[src/rtl/bsg_idiv_pkg.sv]
// Shared types for the iterative-divider request front-end.
package bsg_idiv_pkg;

  typedef enum logic [1:0] {
    eDIV  = 2'd0,
    eDIVU = 2'd1,
    eREM  = 2'd2,
    eREMU = 2'd3
  } bsg_idiv_op_e;

  typedef enum logic [1:0] {
    eIdle   = 2'd0,
    eIssue  = 2'd1,
    eWait   = 2'd2,
    eResult = 2'd3
  } bsg_idiv_fe_state_e;

  function automatic logic op_is_signed(input bsg_idiv_op_e op);
    return (op == eDIV) || (op == eREM);
  endfunction

  function automatic logic op_is_rem(input bsg_idiv_op_e op);
    return (op == eREM) || (op == eREMU);
  endfunction

endpackage

[src/rtl/bsg_dff_reset_en.sv]
// Register bank with synchronous active-high reset to zero and load enable.
module bsg_dff_reset_en #(
  parameter int width_p = 1
) (
  input  logic               clk_i,
  input  logic               reset_i,
  input  logic               en_i,
  input  logic [width_p-1:0] data_i,
  output logic [width_p-1:0] data_o
);

  logic [width_p-1:0] r_data;

  always_ff @(posedge clk_i) begin
    if (reset_i) begin
      r_data <= '0;
    end else if (en_i) begin
      r_data <= data_i;
    end
  end

  assign data_o = r_data;

endmodule

[src/rtl/bsg_idiv_frontend.sv]
// Request front-end for the iterative divider: resolves divide-by-zero and
// signed overflow locally, forwards the rest, and returns quotient or remainder.
module bsg_idiv_frontend
  import bsg_idiv_pkg::*;
#(
  parameter int width_p     = 64,
  parameter int tag_width_p = 5
) (
  input  logic                   clk_i,
  input  logic                   reset_i,
  input  logic                   v_i,
  output logic                   ready_o,
  input  logic [1:0]             op_i,
  input  logic [width_p-1:0]     dividend_i,
  input  logic [width_p-1:0]     divisor_i,
  input  logic [tag_width_p-1:0] tag_i,
  output logic                   div_v_o,
  input  logic                   div_ready_i,
  output logic [width_p-1:0]     div_dividend_o,
  output logic [width_p-1:0]     div_divisor_o,
  output logic                   div_signed_o,
  input  logic                   div_v_i,
  input  logic [width_p-1:0]     div_quotient_i,
  input  logic [width_p-1:0]     div_remainder_i,
  output logic                   div_yumi_o,
  output logic                   v_o,
  output logic [width_p-1:0]     data_o,
  output logic [tag_width_p-1:0] tag_o,
  input  logic                   yumi_i
);

  localparam logic [width_p-1:0] MinSigned = {1'b1, {(width_p-1){1'b0}}};

  bsg_idiv_fe_state_e r_state;

  bsg_idiv_op_e       w_op_in;
  bsg_idiv_op_e       w_op_held;
  logic               w_accept;
  logic               w_div_zero;
  logic               w_overflow;
  logic               w_fast;
  logic               w_div_done;
  logic [width_p-1:0] w_fast_data;
  logic [width_p-1:0] w_result_next;
  logic               w_result_en;
  logic [1:0]         w_op_reg;

  assign w_op_in    = bsg_idiv_op_e'(op_i);
  assign w_op_held  = bsg_idiv_op_e'(w_op_reg);

  assign ready_o    = (r_state == eIdle) && !reset_i;
  assign v_o        = (r_state == eResult);
  assign div_v_o    = (r_state == eIssue);
  assign w_div_done = (r_state == eWait) && div_v_i;
  assign div_yumi_o = w_div_done;

  assign w_accept   = ready_o && v_i;
  assign w_div_zero = (divisor_i == '0);
  assign w_overflow = op_is_signed(w_op_in) && (dividend_i == MinSigned) && (divisor_i == '1);
  assign w_fast     = w_div_zero || w_overflow;

  // Divide-by-zero takes priority; the two cases cannot overlap anyway.
  always_comb begin
    w_fast_data = '0;
    if (w_div_zero) begin
      w_fast_data = op_is_rem(w_op_in) ? dividend_i : '1;
    end else if (w_overflow) begin
      w_fast_data = op_is_rem(w_op_in) ? '0 : dividend_i;
    end
  end

  assign w_result_en   = (w_accept && w_fast) || w_div_done;
  assign w_result_next = (r_state == eIdle) ? w_fast_data
                       : (op_is_rem(w_op_held) ? div_remainder_i : div_quotient_i);

  // Operands are only loaded for requests that actually go to the divider.
  bsg_dff_reset_en #(.width_p(2*width_p+1)) operand_reg (
    .clk_i  (clk_i),
    .reset_i(reset_i),
    .en_i   (w_accept && !w_fast),
    .data_i ({dividend_i, divisor_i, op_is_signed(w_op_in)}),
    .data_o ({div_dividend_o, div_divisor_o, div_signed_o})
  );

  bsg_dff_reset_en #(.width_p(2+tag_width_p)) ctl_reg (
    .clk_i  (clk_i),
    .reset_i(reset_i),
    .en_i   (w_accept),
    .data_i ({op_i, tag_i}),
    .data_o ({w_op_reg, tag_o})
  );

  bsg_dff_reset_en #(.width_p(width_p)) result_reg (
    .clk_i  (clk_i),
    .reset_i(reset_i),
    .en_i   (w_result_en),
    .data_i (w_result_next),
    .data_o (data_o)
  );

  always_ff @(posedge clk_i) begin
    if (reset_i) begin
      r_state <= eIdle;
    end else begin
      unique case (r_state)
        eIdle:   if (v_i) r_state <= w_fast ? eResult : eIssue;
        eIssue:  if (div_ready_i) r_state <= eWait;
        eWait:   if (div_v_i) r_state <= eResult;
        eResult: if (yumi_i) r_state <= eIdle;
        default: r_state <= eIdle;
      endcase
    end
  end

  // A divider result outside eWait means the divider and front-end disagree.
  a_div_v_only_in_wait: assert property (
    @(posedge clk_i) disable iff (reset_i) div_v_i |-> (r_state == eWait)
  ) else $error("div_v_i asserted outside eWait");

endmodule

[config.mk]
export PLATFORM = asap7
export DESIGN_NAME = bsg_idiv_frontend
export DESIGN_NICKNAME = d
export VERILOG_FILES = /design/src/rtl/bsg_idiv_pkg.sv /design/src/rtl/bsg_dff_reset_en.sv /design/src/rtl/bsg_idiv_frontend.sv
export SDC_FILE = /design/constraint.sdc
export NUM_CORES = 1
export LEC_CHECK = 0
export ABC_AREA = 1
export BUFFER_PORTS_ARGS = -buffer_cell BUFx2_ASAP7_75t_R
export CELL_PAD_IN_SITES_DETAIL_PLACEMENT = 1
export CELL_PAD_IN_SITES_GLOBAL_PLACEMENT = 1
export CORE_MARGIN = 3
export CORE_UTILIZATION = 43
export CORNER = TC
export CTS_BUF_LIST = BUFx8_ASAP7_75t_R
export DETAILED_ROUTE_END_ITERATION = 16
export GPL_TIMING_DRIVEN = 0
export PLACE_DENSITY = 0.95
export SLEW_MARGIN = 20
export SYNTH_ARGS = -nofsm -noshare
export SYNTH_HDL_FRONTEND = slang
export SYNTH_SLANG_ARGS = --single-unit
[constraint.sdc]
# times in ps, capacitances in fF
create_clock -name clk_i -period 955 [get_ports clk_i]
set_clock_uncertainty 15 [all_clocks]
set_input_delay 143.25 -clock clk_i [delete_from_list [all_inputs] [get_ports clk_i]]
set_output_delay 143.25 -clock clk_i [all_outputs]
set_load 10 [all_outputs]
==> impl_metrics.sql, run 1 <==
INSERT INTO impl_metrics (metric_group, metric, value, unit) VALUES
('sta', 'max_freq', '1820', 'MHz'),
('global_route', 'gr-usage-all-layers', '11.0', '%'),
('cells_and_area', 'num-nets-final', '2310', ''),
('floorplan', 'initial_utilization', '43.6', '%'),
('clock_network', 'post-cts-setup-buffers', '0', ''),
('critical_path', 'cp-startpoint', 'reset_i', ''),
('drt', 'detailroute.via_count', '15600', ''),
('sta', 'relative_slew_slack', '64.1', '%'),
('yosys', 'synth_area_per_inst', '0.117', 'µm²'),
('clock_network', 'clock_tree.buffer_depth', '3', ''),
('cells_and_area', 'share_of_cells_above_drive_strength_1', '37.6', '%'),
('floorplan', 'io_pins', '471', ''),
('clock_network', 'cts-resized-gates', '0', ''),
('yosys', 'synth.yosys.warnings', '1', ''),
('clock_network', 'worstSkewPairLatency', '83', 'ps'),
('run_status', 'status', 'complete, no violations', ''),
('yosys', 'synth.net_count', '1812', ''),
('drt', 'first_pass_iters', '4', ''),
('sta', 'rsz_0062_raised_after_global_routing', 'false', ''),
('yosys', 'cells_after_synthesis', '1543', ''),
('pwr', 'fin_total_pwr', '0.00119', 'W'),
('drt', 'detail_route.wl_per_cell', '3.03', 'µm'),
('drt', 'starting_drt_drc_count', '225', ''),
('yosys', 'synth_area', '181', 'µm²'),
('sta', 'final_min_period_over_clock_period', '57.7', '%'),
('cells_and_area', 'multi_input_area', '101', 'µm²'),
('critical_path', 'cp_data_arrival_time', '392', 'ps'),
('critical_path', 'kind_of_start_point_of_the_critical_path', 'primary input', ''),
('place', 'buffer_ports.inserted', '470', ''),
('cells_and_area', 'area_growth', '24.9', '%'),
('critical_path', 'cp_max_fo', '10', ''),
('pwr', 'power_leakage', '192', 'nW'),
('floorplan', 'die_w', '26.5', 'µm'),
('floorplan', 'core_area', '414', 'µm²'),
('critical_path', 'critPathKind', 'in2out', ''),
('min_path', 'hold_path.class', 'reg2reg', ''),
('floorplan', 'die_h', '26.5', 'µm'),
('floorplan', 'floorplan.die_area', '702', 'µm²'),
('clock_network', 'tritoncts_sinks', '201', ''),
('global_route', 'wire_length_of_the_first_global_routing_pass', '9530', 'µm'),
('place', 'gpl.final_weighted_congestion', '0.580', ''),
('drt', 'drt_wl_total', '6700', 'µm'),
('pwr', 'worst_ir_drop_vdd', '1.51', 'mV'),
('sta', 'timing.final.setup_violations', '0', ''),
('global_route', 'gr-total-overflow', '0', ''),
('pwr', 'powerDensity', '5270', 'nW/µm²'),
('clock_network', 'number_of_buffers_added_by_the_clock_tree_synthesis_step', '26', ''),
('sta', 'hold_viol_final', '0', ''),
('critical_path', 'regToRegStartpoint', 'r_state[1]', ''),
('yosys', 'synthDistinctLibCells', '27', ''),
('cells_and_area', 'fillers', '3170', ''),
('drt', 'viasPerCell', '7.06', ''),
('cells_and_area', 'sequential_cell_area', '58.6', 'µm²'),
('sta', 'timing.setup.tns', '0', 'ps'),
('yosys', 'synth_ff_type', 'DFFHQNx1_ASAP7_75t_R', ''),
('clock_network', 'clk_pin_slew', '15', 'ps'),
('cells_and_area', 'final_core_util', '54.4', '%'),
('sta', 'timing_worst_slew_pin_value', '115', 'ps'),
('min_path', 'min_from', 'operand_reg.data_o[102]', ''),
('drt', 'remaining_drc_errors', '0', ''),
('run', 'drv.max_cap_violation_count', '0', ''),
('clock_network', 'post_cts_hold_buffers', '0', ''),
('sta', 'slew_viol_final', '0', ''),
('place', 'hpwlAfterDp', '5650', 'µm'),
('global_route', 'grt_max_degree', '13', ''),
('critical_path', 'cp-end-kind', 'output port', ''),
('yosys', 'ys_ff_latch', '201', ''),
('clock_network', 'cts_tree', 'done', ''),
('cells_and_area', 'insertedDiodeCount', '0', ''),
('critical_path', 'critical_path_required', '797', 'ps'),
('clock_network', 'htree_levels', '1', ''),
('yosys', 'ys_seq_area_share', '32.5', '%'),
('drt', 'drt.antenna.violating_nets', '0', ''),
('sta', 'post-route-min-period', '551', 'ps'),
('clock_network', 'cts.root.buffer_cell', 'BUFx8_ASAP7_75t_R', ''),
('floorplan', 'row_count', '75', ''),
('yosys', 'postSynth.asyncResetShare', '0', '%'),
('global_route', 'grt_pass1_vias', '15400', '');
==> report_power, final <==
| group | switching (W) | leakage [nW] | internal, W | total [W] |
|---|---|---|---|---|
| combinational | 0.000405 | 139 | 0.000218 | 0.000623 |
| clock | 0.0000943 | 8.07 | 0.000116 | 0.000210 |
| sequential | 0.0000268 | 44.8 | 0.000329 | 0.000356 |
==> sequential cells by signal, indices dropped and copies added, names as in the netlist <==
signal              flops
result_reg.data_o      64
operand_reg.data_o    129
r_state                 2
ctl_reg.data_o          6
==> per-stage QoR <==
stage / cells / setup WS (ps) / area (µm²) / hold WS (ps)
2_1_floorplan: 1543 / 466 / 181 / 36.5
3_3_place_gp: 2163 / 401 / 219 / 37.6
3_5_place_dp: 2163 / 401 / 219 / 38.2
4_1_cts: 2210 / 401 / 225 / 38.4
5_1_grt: 2210 / 394 / 225 / 38.7
6_report: 2210 / 404 / 225 / 37.7
==> critical path, stage by stage <==
cell	delay [ps]
BUFx2_ASAP7_75t_R	22
INVx1_ASAP7_75t_R	15
BUFx3_ASAP7_75t_R	32
BUFx2_ASAP7_75t_R	45
BUFx2_ASAP7_75t_R	53
AND3x1_ASAP7_75t_R	35
BUFx2_ASAP7_75t_R	38
==> synthesized netlist by cell type, types with 2 or more instances <==
cell / number / area share, %
NAND3x1_ASAP7_75t_R: 10 / 0.89
NOR3x1_ASAP7_75t_R: 9 / 0.80
INVx2_ASAP7_75t_R: 2 / 0.065
INVx1_ASAP7_75t_R: 228 / 5.5
OA21x2_ASAP7_75t_R: 64 / 3.6
AOI21x1_ASAP7_75t_R: 135 / 8.7
BUFx3_ASAP7_75t_R: 10 / 0.48
BUFx4f_ASAP7_75t_R: 21 / 1.4
OAI21x1_ASAP7_75t_R: 194 / 13
AO21x1_ASAP7_75t_R: 71 / 3.4
NOR2x1_ASAP7_75t_R: 248 / 12
AO32x1_ASAP7_75t_R: 63 / 4.1
DFFHQNx1_ASAP7_75t_R: 201 / 32
AND2x2_ASAP7_75t_R: 81 / 3.9
AND3x1_ASAP7_75t_R: 11 / 0.53
BUFx6f_ASAP7_75t_R: 14 / 1.1
BUFx2_ASAP7_75t_R: 72 / 2.9
NAND2x1_ASAP7_75t_R: 88 / 4.3
AND4x1_ASAP7_75t_R: 13 / 0.73
==> logic make-up after synthesis <==
family	count (synthesis)	share of synthesized area (%)
flip-flops	201	32.5
XOR/XNOR	1	0.0888
AO/OA/AOI/OAI	529	32.5
buffers and inverters	349	11.6
AND/OR/NAND/NOR	463	23.3
==> metal layers <==
metal | share of wire [%] | wire (µm) | up-vias | global-route usage (%)
M5 | 8.3 | 556 | 2 | 5.34
M2 | 33 | 2180 | 8286 | 20.9
M4 | 17 | 1110 | 265 | 7.78
M1 | - | - | 6008 | -
M3 | 42 | 2850 | 1032 | 20.2
M6 | 0 | 0 | 0 | 0
M7 | 0 | 0 | - | 0
==> worst paths after layout <==
check,slack [ps],endpoint,cells after the start
worst min-delay path,38,operand_reg.data_o[102],1
worst max register to register,595,result_reg.data_o[58],9
worst min register to register,38,operand_reg.data_o[102],1
worst max-delay path,404,ready_o,7
==> cell usage in the layout (no fill, tap or decap) <==
| cell type | n |
|---|---|
| OA21x2_ASAP7_75t_R | 64 |
| AOI21x1_ASAP7_75t_R | 135 |
| NOR3x1_ASAP7_75t_R | 9 |
| NAND3x1_ASAP7_75t_R | 10 |
| AO32x1_ASAP7_75t_R | 63 |
| OR2x2_ASAP7_75t_R | 1 |
| AO21x1_ASAP7_75t_R | 71 |
| BUFx8_ASAP7_75t_R | 32 |
| XOR2x2_ASAP7_75t_R | 1 |
| OR3x1_ASAP7_75t_R | 1 |
| NAND2x1_ASAP7_75t_R | 88 |
| AND4x1_ASAP7_75t_R | 13 |
| INVx1_ASAP7_75t_R | 241 |
| NAND2x2_ASAP7_75t_R | 1 |
| BUFx2_ASAP7_75t_R | 542 |
| AO221x1_ASAP7_75t_R | 1 |
| OAI21x1_ASAP7_75t_R | 194 |
| AND2x2_ASAP7_75t_R | 81 |
| BUFx5_ASAP7_75t_R | 1 |
| BUFx4_ASAP7_75t_R | 1 |
| AND3x1_ASAP7_75t_R | 11 |
| BUFx6f_ASAP7_75t_R | 14 |
| BUFx4f_ASAP7_75t_R | 21 |
| INVx2_ASAP7_75t_R | 4 |
| DFFHQNx1_ASAP7_75t_R | 201 |
| OA211x2_ASAP7_75t_R | 1 |
| BUFx3_ASAP7_75t_R | 10 |
| NOR2x1_ASAP7_75t_R | 248 |
==> cell type report <==
type                            count  area share (%)
Buffer                            119            4.80
Clock buffer                       32            2.48
Clock inverter                     15           0.304
Inverter                          230            4.47
Multi-Input combinational cell    993            44.8
Sequential cell                   201            26.0
Tap cell                          150            1.94
Timing Repair Buffer              470            15.2
No activity file was read; power rests on OpenSTA's default activity.
==> run 2, diff against run 1 <==
Settings changed: CORE_UTILIZATION 43 to 36, PLACE_DENSITY 0.95 to 0.89.
Clock period 955 ps to 480 ps, I/O delays scaled along.
==> run 2 against run 1 <==
Design area is 4.2% higher. Global-route usage is 0.50 points lower. Via count grew 5.6%. Routed wire length increased by 11%. Sequential power up 99%. Sequential cell count unchanged. Worst setup slack worse by 360 ps. Critical path depth increased by 1. Die area rose by 15%. Count of clock-buffer cells in the layout up 5. Worst hold slack lost 33 ps. Sequential share of layout area down 1.0 points. Critical endpoint unchanged. Largest cell class unchanged.
==> impl_metrics.sql, run 2 (synthesis results as in run 1) <==
INSERT INTO impl_metrics (metric_group, metric, value, unit) VALUES
('run_status', 'status', 'complete, no violations', ''),
('floorplan', 'die_w', '28.4', 'µm'),
('floorplan', 'row_count', '82', ''),
('critical_path', 'critPathKind', 'in2out', ''),
('clock_network', 'cts_tree', 'done', ''),
('pwr', 'switchingPower', '0.00106', 'W'),
('floorplan', 'io_pins', '471', ''),
('floorplan', 'initial_utilization', '36.5', '%'),
('drt', 'starting_drt_drc_count', '164', ''),
('cells_and_area', 'num-nets-final', '2426', ''),
('floorplan', 'core_area', '495', 'µm²'),
('critical_path', 'cp_slowest_stage_delay', '54', 'ps'),
('drt', 'm2Wirelength', '2390', 'µm'),
('floorplan', 'floorplan.die_area', '806', 'µm²'),
('pwr', 'powerDensity', '10300', 'nW/µm²'),
('pwr', 'intPower', '0.00136', 'W'),
('global_route', 'grt_pass1_vias', '15900', ''),
('global_route', 'grt_max_degree', '13', ''),
('clock_network', 'worstSkewPairLatency', '83', 'ps'),
('cells_and_area', 'layout_common_cells', 'BUFx2_ASAP7_75t_R (658), NOR2x1_ASAP7_75t_R (248), INVx1_ASAP7_75t_R (234)', ''),
('sta', 'hold_viol_final', '0', ''),
('critical_path', 'logic_depth_of_the_worst_register_to_register_path', '10', ''),
('sta', 'post-route-min-period', '433', 'ps'),
('critical_path', 'critical_path_required', '393', 'ps'),
('drt', 'detail_route.wl_per_cell', '3.17', 'µm'),
('drt', 'remaining_drc_errors', '0', ''),
('clock_network', 'number_of_buffers_added_by_the_clock_tree_synthesis_step', '26', ''),
('drt', 'viasPerCell', '7.05', ''),
('cells_and_area', 'layoutNonFillerInstCount', '2337', ''),
('sta', 'worst_slack', '47.3', 'ps'),
('clock_network', 'clk_pin_slew', '16', 'ps'),
('critical_path', 'cp_max_fo', '10', ''),
('place', 'hpwlAfterDp', '5820', 'µm'),
('pwr', 'power_switching_share', '43.8', '%'),
('place', 'dp.cells', '2177', ''),
('cells_and_area', 'insertedDiodeCount', '0', ''),
('global_route', 'gr-usage-all-layers', '10.5', '%'),
('place', 'buffer_ports.inserted', '470', ''),
('critical_path', 'kind_of_start_point_of_the_critical_path', 'primary input', ''),
('sta', 'timing_worst_slew_pin_value', '119', 'ps'),
('cells_and_area', 'fillers', '3556', ''),
('critical_path', 'worst_path_max_delay_cell', 'BUFx2_ASAP7_75t_R', ''),
('sta', 'hold_slack', '4.61', 'ps'),
('critical_path', 'worst_path_most_repeated_cell', 'BUFx2_ASAP7_75t_R', ''),
('critical_path', 'timing.reg2reg.setup_slack', '121', 'ps'),
('drt', 'drt.antenna.violating_nets', '0', ''),
('critical_path', 'cp-end-kind', 'output port', ''),
('drt', 'detailroute.wirelength.m4', '1190', 'µm'),
('critical_path', 'cpLargestDelayFamily', 'buffers and inverters', ''),
('sta', 'timing.final.setup_violations', '0', ''),
('sta', 'relative_slew_slack', '62.9', '%'),
('min_path', 'worst_hold_path.endpoint', 'operand_reg.data_o[109]', ''),
('critical_path', 'regToRegStartpoint', 'r_state[0]', ''),
('pwr', 'combPwrFrac', '52.2', '%'),
('clock_network', 'htree_levels', '1', ''),
('critical_path', 'cp_data_arrival_time', '346', 'ps'),
('cells_and_area', 'area_growth', '30.1', '%'),
('clock_network', 'tritoncts_sinks', '201', ''),
('min_path', 'hold_path.class', 'in2reg', ''),
('drt', 'first_pass_iters', '4', ''),
('min_path', 'worstHoldPathCells', '3', ''),
('place', 'gpl.final_weighted_congestion', '0.607', ''),
('place', 'detailedPlace.worstSlack', '62.2', 'ps'),
('global_route', 'gr-total-overflow', '0', ''),
('pwr', 'clock_network_power_share', '18.5', '%'),
('clock_network', 'cts.root.buffer_cell', 'BUFx8_ASAP7_75t_R', ''),
('sta', 'final_min_period_over_clock_period', '90.1', '%'),
('sta', 'slew_viol_final', '0', ''),
('cells_and_area', 'largest_reg_flops', '129', ''),
('sta', 'timing.setup.tns', '0', 'ps'),
('clock_network', 'post-cts-setup-buffers', '0', ''),
('cells_and_area', 'final_common_cell', 'BUFx2_ASAP7_75t_R', ''),
('pwr', 'worst_ir_drop_vdd', '3.54', 'mV'),
('cells_and_area', 'share_of_cells_above_drive_strength_1', '41.1', '%'),
('drt', 'detailroute.via_count', '16500', ''),
('run', 'drv.max_cap_violation_count', '0', ''),
('sta', 'rsz_0062_raised_after_global_routing', 'false', ''),
('min_path', 'min_from', 'dividend_i[44]', ''),
('global_route', 'wire_length_of_the_first_global_routing_pass', '10300', 'µm'),
('critical_path', 'endpoint_of_the_worst_register_to_register_path', 'result_reg.data_o[4]', ''),
('drt', 'drt_wl_total', '7420', 'µm'),
('critical_path', 'worst-path-buf-inv', '7', ''),
('sta', 'max_freq', '2310', 'MHz'),
('pwr', 'power_leakage', '201', 'nW'),
('clock_network', 'clock_tree.buffer_depth', '3', ''),
('floorplan', 'die_h', '28.4', 'µm'),
('drt', 'routed-wl-m3', '3310', 'µm'),
('pwr', 'p_seq_share', '29.3', '%'),
('critical_path', 'cp_cell_sequence', 'BUFx2, BUFx2, INVx1, BUFx3, BUFx2, BUFx2, AND3x1, BUFx2', '');
==> run 2: cell types whose count changed in the layout (fill, tap and decap cells not counted) <==
cell	delta
BUFx8_ASAP7_75t_R	+5
INVx2_ASAP7_75t_R	-1
BUFx2_ASAP7_75t_R	+116
INVx1_ASAP7_75t_R	-7
==> run 2: metal layers <==
metal / up-vias / track usage (%) / part of all wire [%]
M6: 2 / 0 / 0
M4: 273 / 6.94 / 16
M2: 8816 / 19.9 / 32
M3: 1141 / 20.6 / 45
M7: - / 0 / 0
M5: 2 / 4.08 / 7.0
M1: 6237 / - / -
==> run 2: metrics by stage <==
stage | area [µm²] | power [W] | util [%]
after global routing | 235 | 0.00250 | 47.4
after detailed placement | 220 | 0.00197 | 44.4
final | 235 | 0.00243 | 47.4
after floorplan | 181 | 0.00169 | -
after global placement | 220 | 0.00196 | 44.4
after CTS | 234 | 0.00243 | 47.3
==> run 2: power groups by stage <==
| stage | sequential (W) | combinational, W | clock [W] |
|---|---|---|---|
| global route | 0.000714 | 0.00132 | 0.000471 |
| global placement | 0.000723 | 0.00124 | 0 |
| detailed placement | 0.000725 | 0.00125 | 0 |
| CTS | 0.000709 | 0.00127 | 0.000452 |
| floorplan | 0.000718 | 0.000977 | 0 |
| finish | 0.000710 | 0.00127 | 0.000449 |
==> run 2: final cells by class <==
type | instances | area [µm²] | area share (%)
sequential | 201 | 58.6 | 25.0
buffer | 119 | 10.8 | 4.61
clock inverter | 7 | 0.321 | 0.137
tap | 164 | 4.78 | 2.04
multi-input combinational | 993 | 101 | 43.0
clock buffer | 37 | 6.47 | 2.76
timing repair buffer | 586 | 42.7 | 18.2
inverter | 230 | 10.1 | 4.30
==> run 2: repair_timing <==
action,in CTS,in global routing
endpoints found under the hold margin,108,9
hold buffers,107,9
gates resized for setup,0,0
==> run 2: worst register-to-register path: cells and delay by family (launching register included) <==
| kind | cells | stage delay (ps) |
|---|---|---|
| AND/OR/NAND/NOR | 4 | 86 |
| flip-flops | 1 | 50 |
| AO/OA/AOI/OAI | 1 | 26 |
| buffers and inverters | 5 | 167 |
==> run 2: how the worst max path moves through the flow <==
stage                        from      end  depth (start not counted)
final                     reset_i  ready_o                          8
after global routing      reset_i  ready_o                          8
after CTS                 reset_i  ready_o                          8
after detailed placement  reset_i  ready_o                          7
after global placement    reset_i  ready_o                          7
after floorplan           reset_i  ready_o                          5
==> run 3, diff against run 2 <==
Settings changed: CORE_UTILIZATION 36 to 37, SYNTH_HIERARCHICAL set to 1, SYNTH_MINIMUM_KEEP_SIZE set to 0.
==> run 3 against run 2 <==
Synthesized area up 10%. Fmax up 12%. Largest cell class unchanged. Sequential share of layout area down 1.5 points. Critical path depth up 3. Final cell count up 3.3%. Critical endpoint is now operand_reg/data_o[53]. Sequential cell count unchanged. Clock power down 3%.
==> impl_metrics.sql, run 3 <==
INSERT INTO impl_metrics (metric_group, metric, value, unit) VALUES
('floorplan', 'floorplan.die_area', '851', 'µm²'),
('drt', 'detailroute.wirelength.m4', '1160', 'µm'),
('drt', 'detail_route.wl_per_cell', '3.10', 'µm'),
('yosys', 'synth_area_per_inst', '0.121', 'µm²'),
('drt', 'viasPerCell', '6.78', ''),
('drt', 'starting_drt_drc_count', '164', ''),
('clock_network', 'cts_tree', 'done', ''),
('clock_network', 'number_of_buffers_added_by_the_clock_tree_synthesis_step', '27', ''),
('sta', 'post-route-min-period', '386', 'ps'),
('critical_path', 'kind_of_start_point_of_the_critical_path', 'flip-flop', ''),
('sta', 'timing_worst_slew_pin_value', '101', 'ps'),
('global_route', 'grt_max_degree', '14', ''),
('sta', 'timing.final.setup_violations', '0', ''),
('clock_network', 'htree_levels', '1', ''),
('run', 'drv.max_cap_violation_count', '0', ''),
('floorplan', 'io_pins', '471', ''),
('sta', 'rsz_0062_raised_after_global_routing', 'false', ''),
('sta', 'max_freq', '2590', 'MHz'),
('yosys', 'synth.net_count', '1916', ''),
('cells_and_area', 'final_core_util', '47.8', '%'),
('cells_and_area', 'layoutNonFillerInstCount', '2414', ''),
('sta', 'hold_viol_final', '0', ''),
('global_route', 'gr-total-overflow', '0', ''),
('cells_and_area', 'final_common_cell', 'BUFx2_ASAP7_75t_R', ''),
('critical_path', 'critPathKind', 'reg2reg', ''),
('sta', 'relative_slew_slack', '68.6', '%'),
('cells_and_area', 'multi_input_area', '115', 'µm²'),
('drt', 'first_pass_iters', '4', ''),
('sta', 'slew_viol_final', '0', ''),
('drt', 'remaining_drc_errors', '0', ''),
('clock_network', 'worstSkewPairLatency', '85', 'ps'),
('global_route', 'grt_pass1_vias', '16400', ''),
('pwr', 'worst_ir_drop_vdd', '1.99', 'mV'),
('run_status', 'status', 'complete, no violations', ''),
('cells_and_area', 'fillers', '3677', ''),
('critical_path', 'cp_slowest_stage_delay', '53', 'ps'),
('floorplan', 'initial_utilization', '37.9', '%'),
('sta', 'final_min_period_over_clock_period', '80.5', '%'),
('cells_and_area', 'sequential_cell_area', '58.6', 'µm²'),
('pwr', 'powerDensity', '9070', 'nW/µm²'),
('place', 'buffer_ports.inserted', '470', ''),
('critical_path', 'cp_data_arrival_time', '444', 'ps'),
('floorplan', 'row_count', '84', ''),
('drt', 'detailroute.via_count', '16400', ''),
('pwr', 'fin_total_pwr', '0.00227', 'W'),
('place', 'hpwlAfterDp', '6150', 'µm'),
('min_path', 'hold_path.class', 'in2reg', ''),
('floorplan', 'die_h', '29.2', 'µm'),
('critical_path', 'cp_max_fo', '10', ''),
('floorplan', 'core_area', '524', 'µm²'),
('clock_network', 'clk_pin_slew', '15', 'ps'),
('critical_path', 'worst_path_max_delay_cell', 'DFFHQNx1_ASAP7_75t_R', ''),
('cells_and_area', 'num-nets-final', '2496', ''),
('critical_path', 'worst-path-buf-inv', '6', ''),
('yosys', 'synth.yosys.warnings', '35', ''),
('critical_path', 'cpLargestDelayFamily', 'buffers and inverters', ''),
('cells_and_area', 'share_of_cells_above_drive_strength_1', '48.6', '%'),
('clock_network', 'cts.root.buffer_cell', 'BUFx8_ASAP7_75t_R', ''),
('critical_path', 'cp-end-kind', 'flip-flop', ''),
('floorplan', 'die_w', '29.2', 'µm'),
('clock_network', 'post-cts-setup-buffers', '0', ''),
('critical_path', 'worst_path_most_repeated_cell', 'BUFx6f_ASAP7_75t_R', ''),
('cells_and_area', 'area_growth', '26.0', '%'),
('cells_and_area', 'layout_common_cells', 'BUFx2_ASAP7_75t_R (581), NOR2x1_ASAP7_75t_R (388), INVx1_ASAP7_75t_R (228)', ''),
('critical_path', 'cp_cell_sequence', 'BUFx6f, AND2x2, BUFx2, AND3x1, OA211x2, BUFx6f, INVx5, BUFx12f, BUFx6f, NOR2x1, NOR2x2', ''),
('global_route', 'wire_length_of_the_first_global_routing_pass', '10600', 'µm'),
('drt', 'routed-wl-m3', '3300', 'µm'),
('place', 'dp.cells', '2285', ''),
('clock_network', 'tritoncts_sinks', '201', ''),
('drt', 'drt.antenna.violating_nets', '0', ''),
('drt', 'm2Wirelength', '2470', 'µm'),
('pwr', 'power_leakage', '240', 'nW'),
('drt', 'drt_wl_total', '7480', 'µm'),
('clock_network', 'cts-resized-gates', '0', ''),
('cells_and_area', 'largest_reg_flops', '129', ''),
('place', 'gpl.final_weighted_congestion', '0.592', ''),
('critical_path', 'critical_path_required', '538', 'ps'),
('cells_and_area', 'insertedDiodeCount', '0', ''),
('yosys', 'cells_after_synthesis', '1647', ''),
('yosys', 'synth_area', '199', 'µm²'),
('global_route', 'gr-usage-all-layers', '10.2', '%'),
('clock_network', 'post_cts_hold_buffers', '79', ''),
('clock_network', 'clock_tree.buffer_depth', '3', ''),
('sta', 'timing.setup.tns', '0', 'ps');
-- run 3: cell type report --
type,instances,share of cell area [%]
plain buffers,103,5.64
well taps,168,1.96
repair buffers,551,16.0
clock buffers,32,2.24
inverters,231,4.30
multi-input cells,1112,46.0
flip-flops and latches,201,23.4
clock inverters,16,0.390
-- run 3: worst register-to-register path: cells and delay by family (launching register included) --
family                 cells  stage delay (ps)
AO/OA/AOI/OAI              1               47
flip-flops                 1               53
buffers and inverters      6              158
AND/OR/NAND/NOR            4              102
-- run 3: report_power, final --
| part | switching, W | internal [W] |
|---|---|---|
| combinational | 0.000735 | 0.000466 |
| sequential | 0.0000200 | 0.000616 |
| clock | 0.000200 | 0.000234 |
| total | 0.000955 | 0.00132 |
-- run 3: through the flow --
step,instance area (µm²),setup slack [ps],hold WS (ps)
finish,250,93.5,3.44
global route,250,89.1,0.159
CTS,250,101,0.00124
detailed placement,238,67.4,51.4
global placement,238,67.7,50.8
floorplan,199,137,51.7
-- run 3: per-layer routing --
layer | up-vias | share of wire (%) | global-route usage, %
M1 | 6329 | - | -
M2 | 8783 | 33 | 18.6
M3 | 968 | 44 | 19.7
M4 | 285 | 15 | 7.41
M5 | 4 | 7.4 | 4.47
M6 | 0 | 0 | 0
M7 | - | 0 | 0
-- run 3: path summary, 6_finish.rpt --
| check | start | endpoint | slack, ps | depth (start not counted) |
|---|---|---|---|---|
| max | r_state[0] | operand_reg/data_o[53] | 94 | 11 |
| min | dividend_i[58] | operand_reg/data_o[123] | 3 | 3 |
| max reg2reg | r_state[0] | operand_reg/data_o[53] | 94 | 11 |
| min reg2reg | operand_reg/data_o[4] | operand_reg/data_o[4] | 51 | 3 |
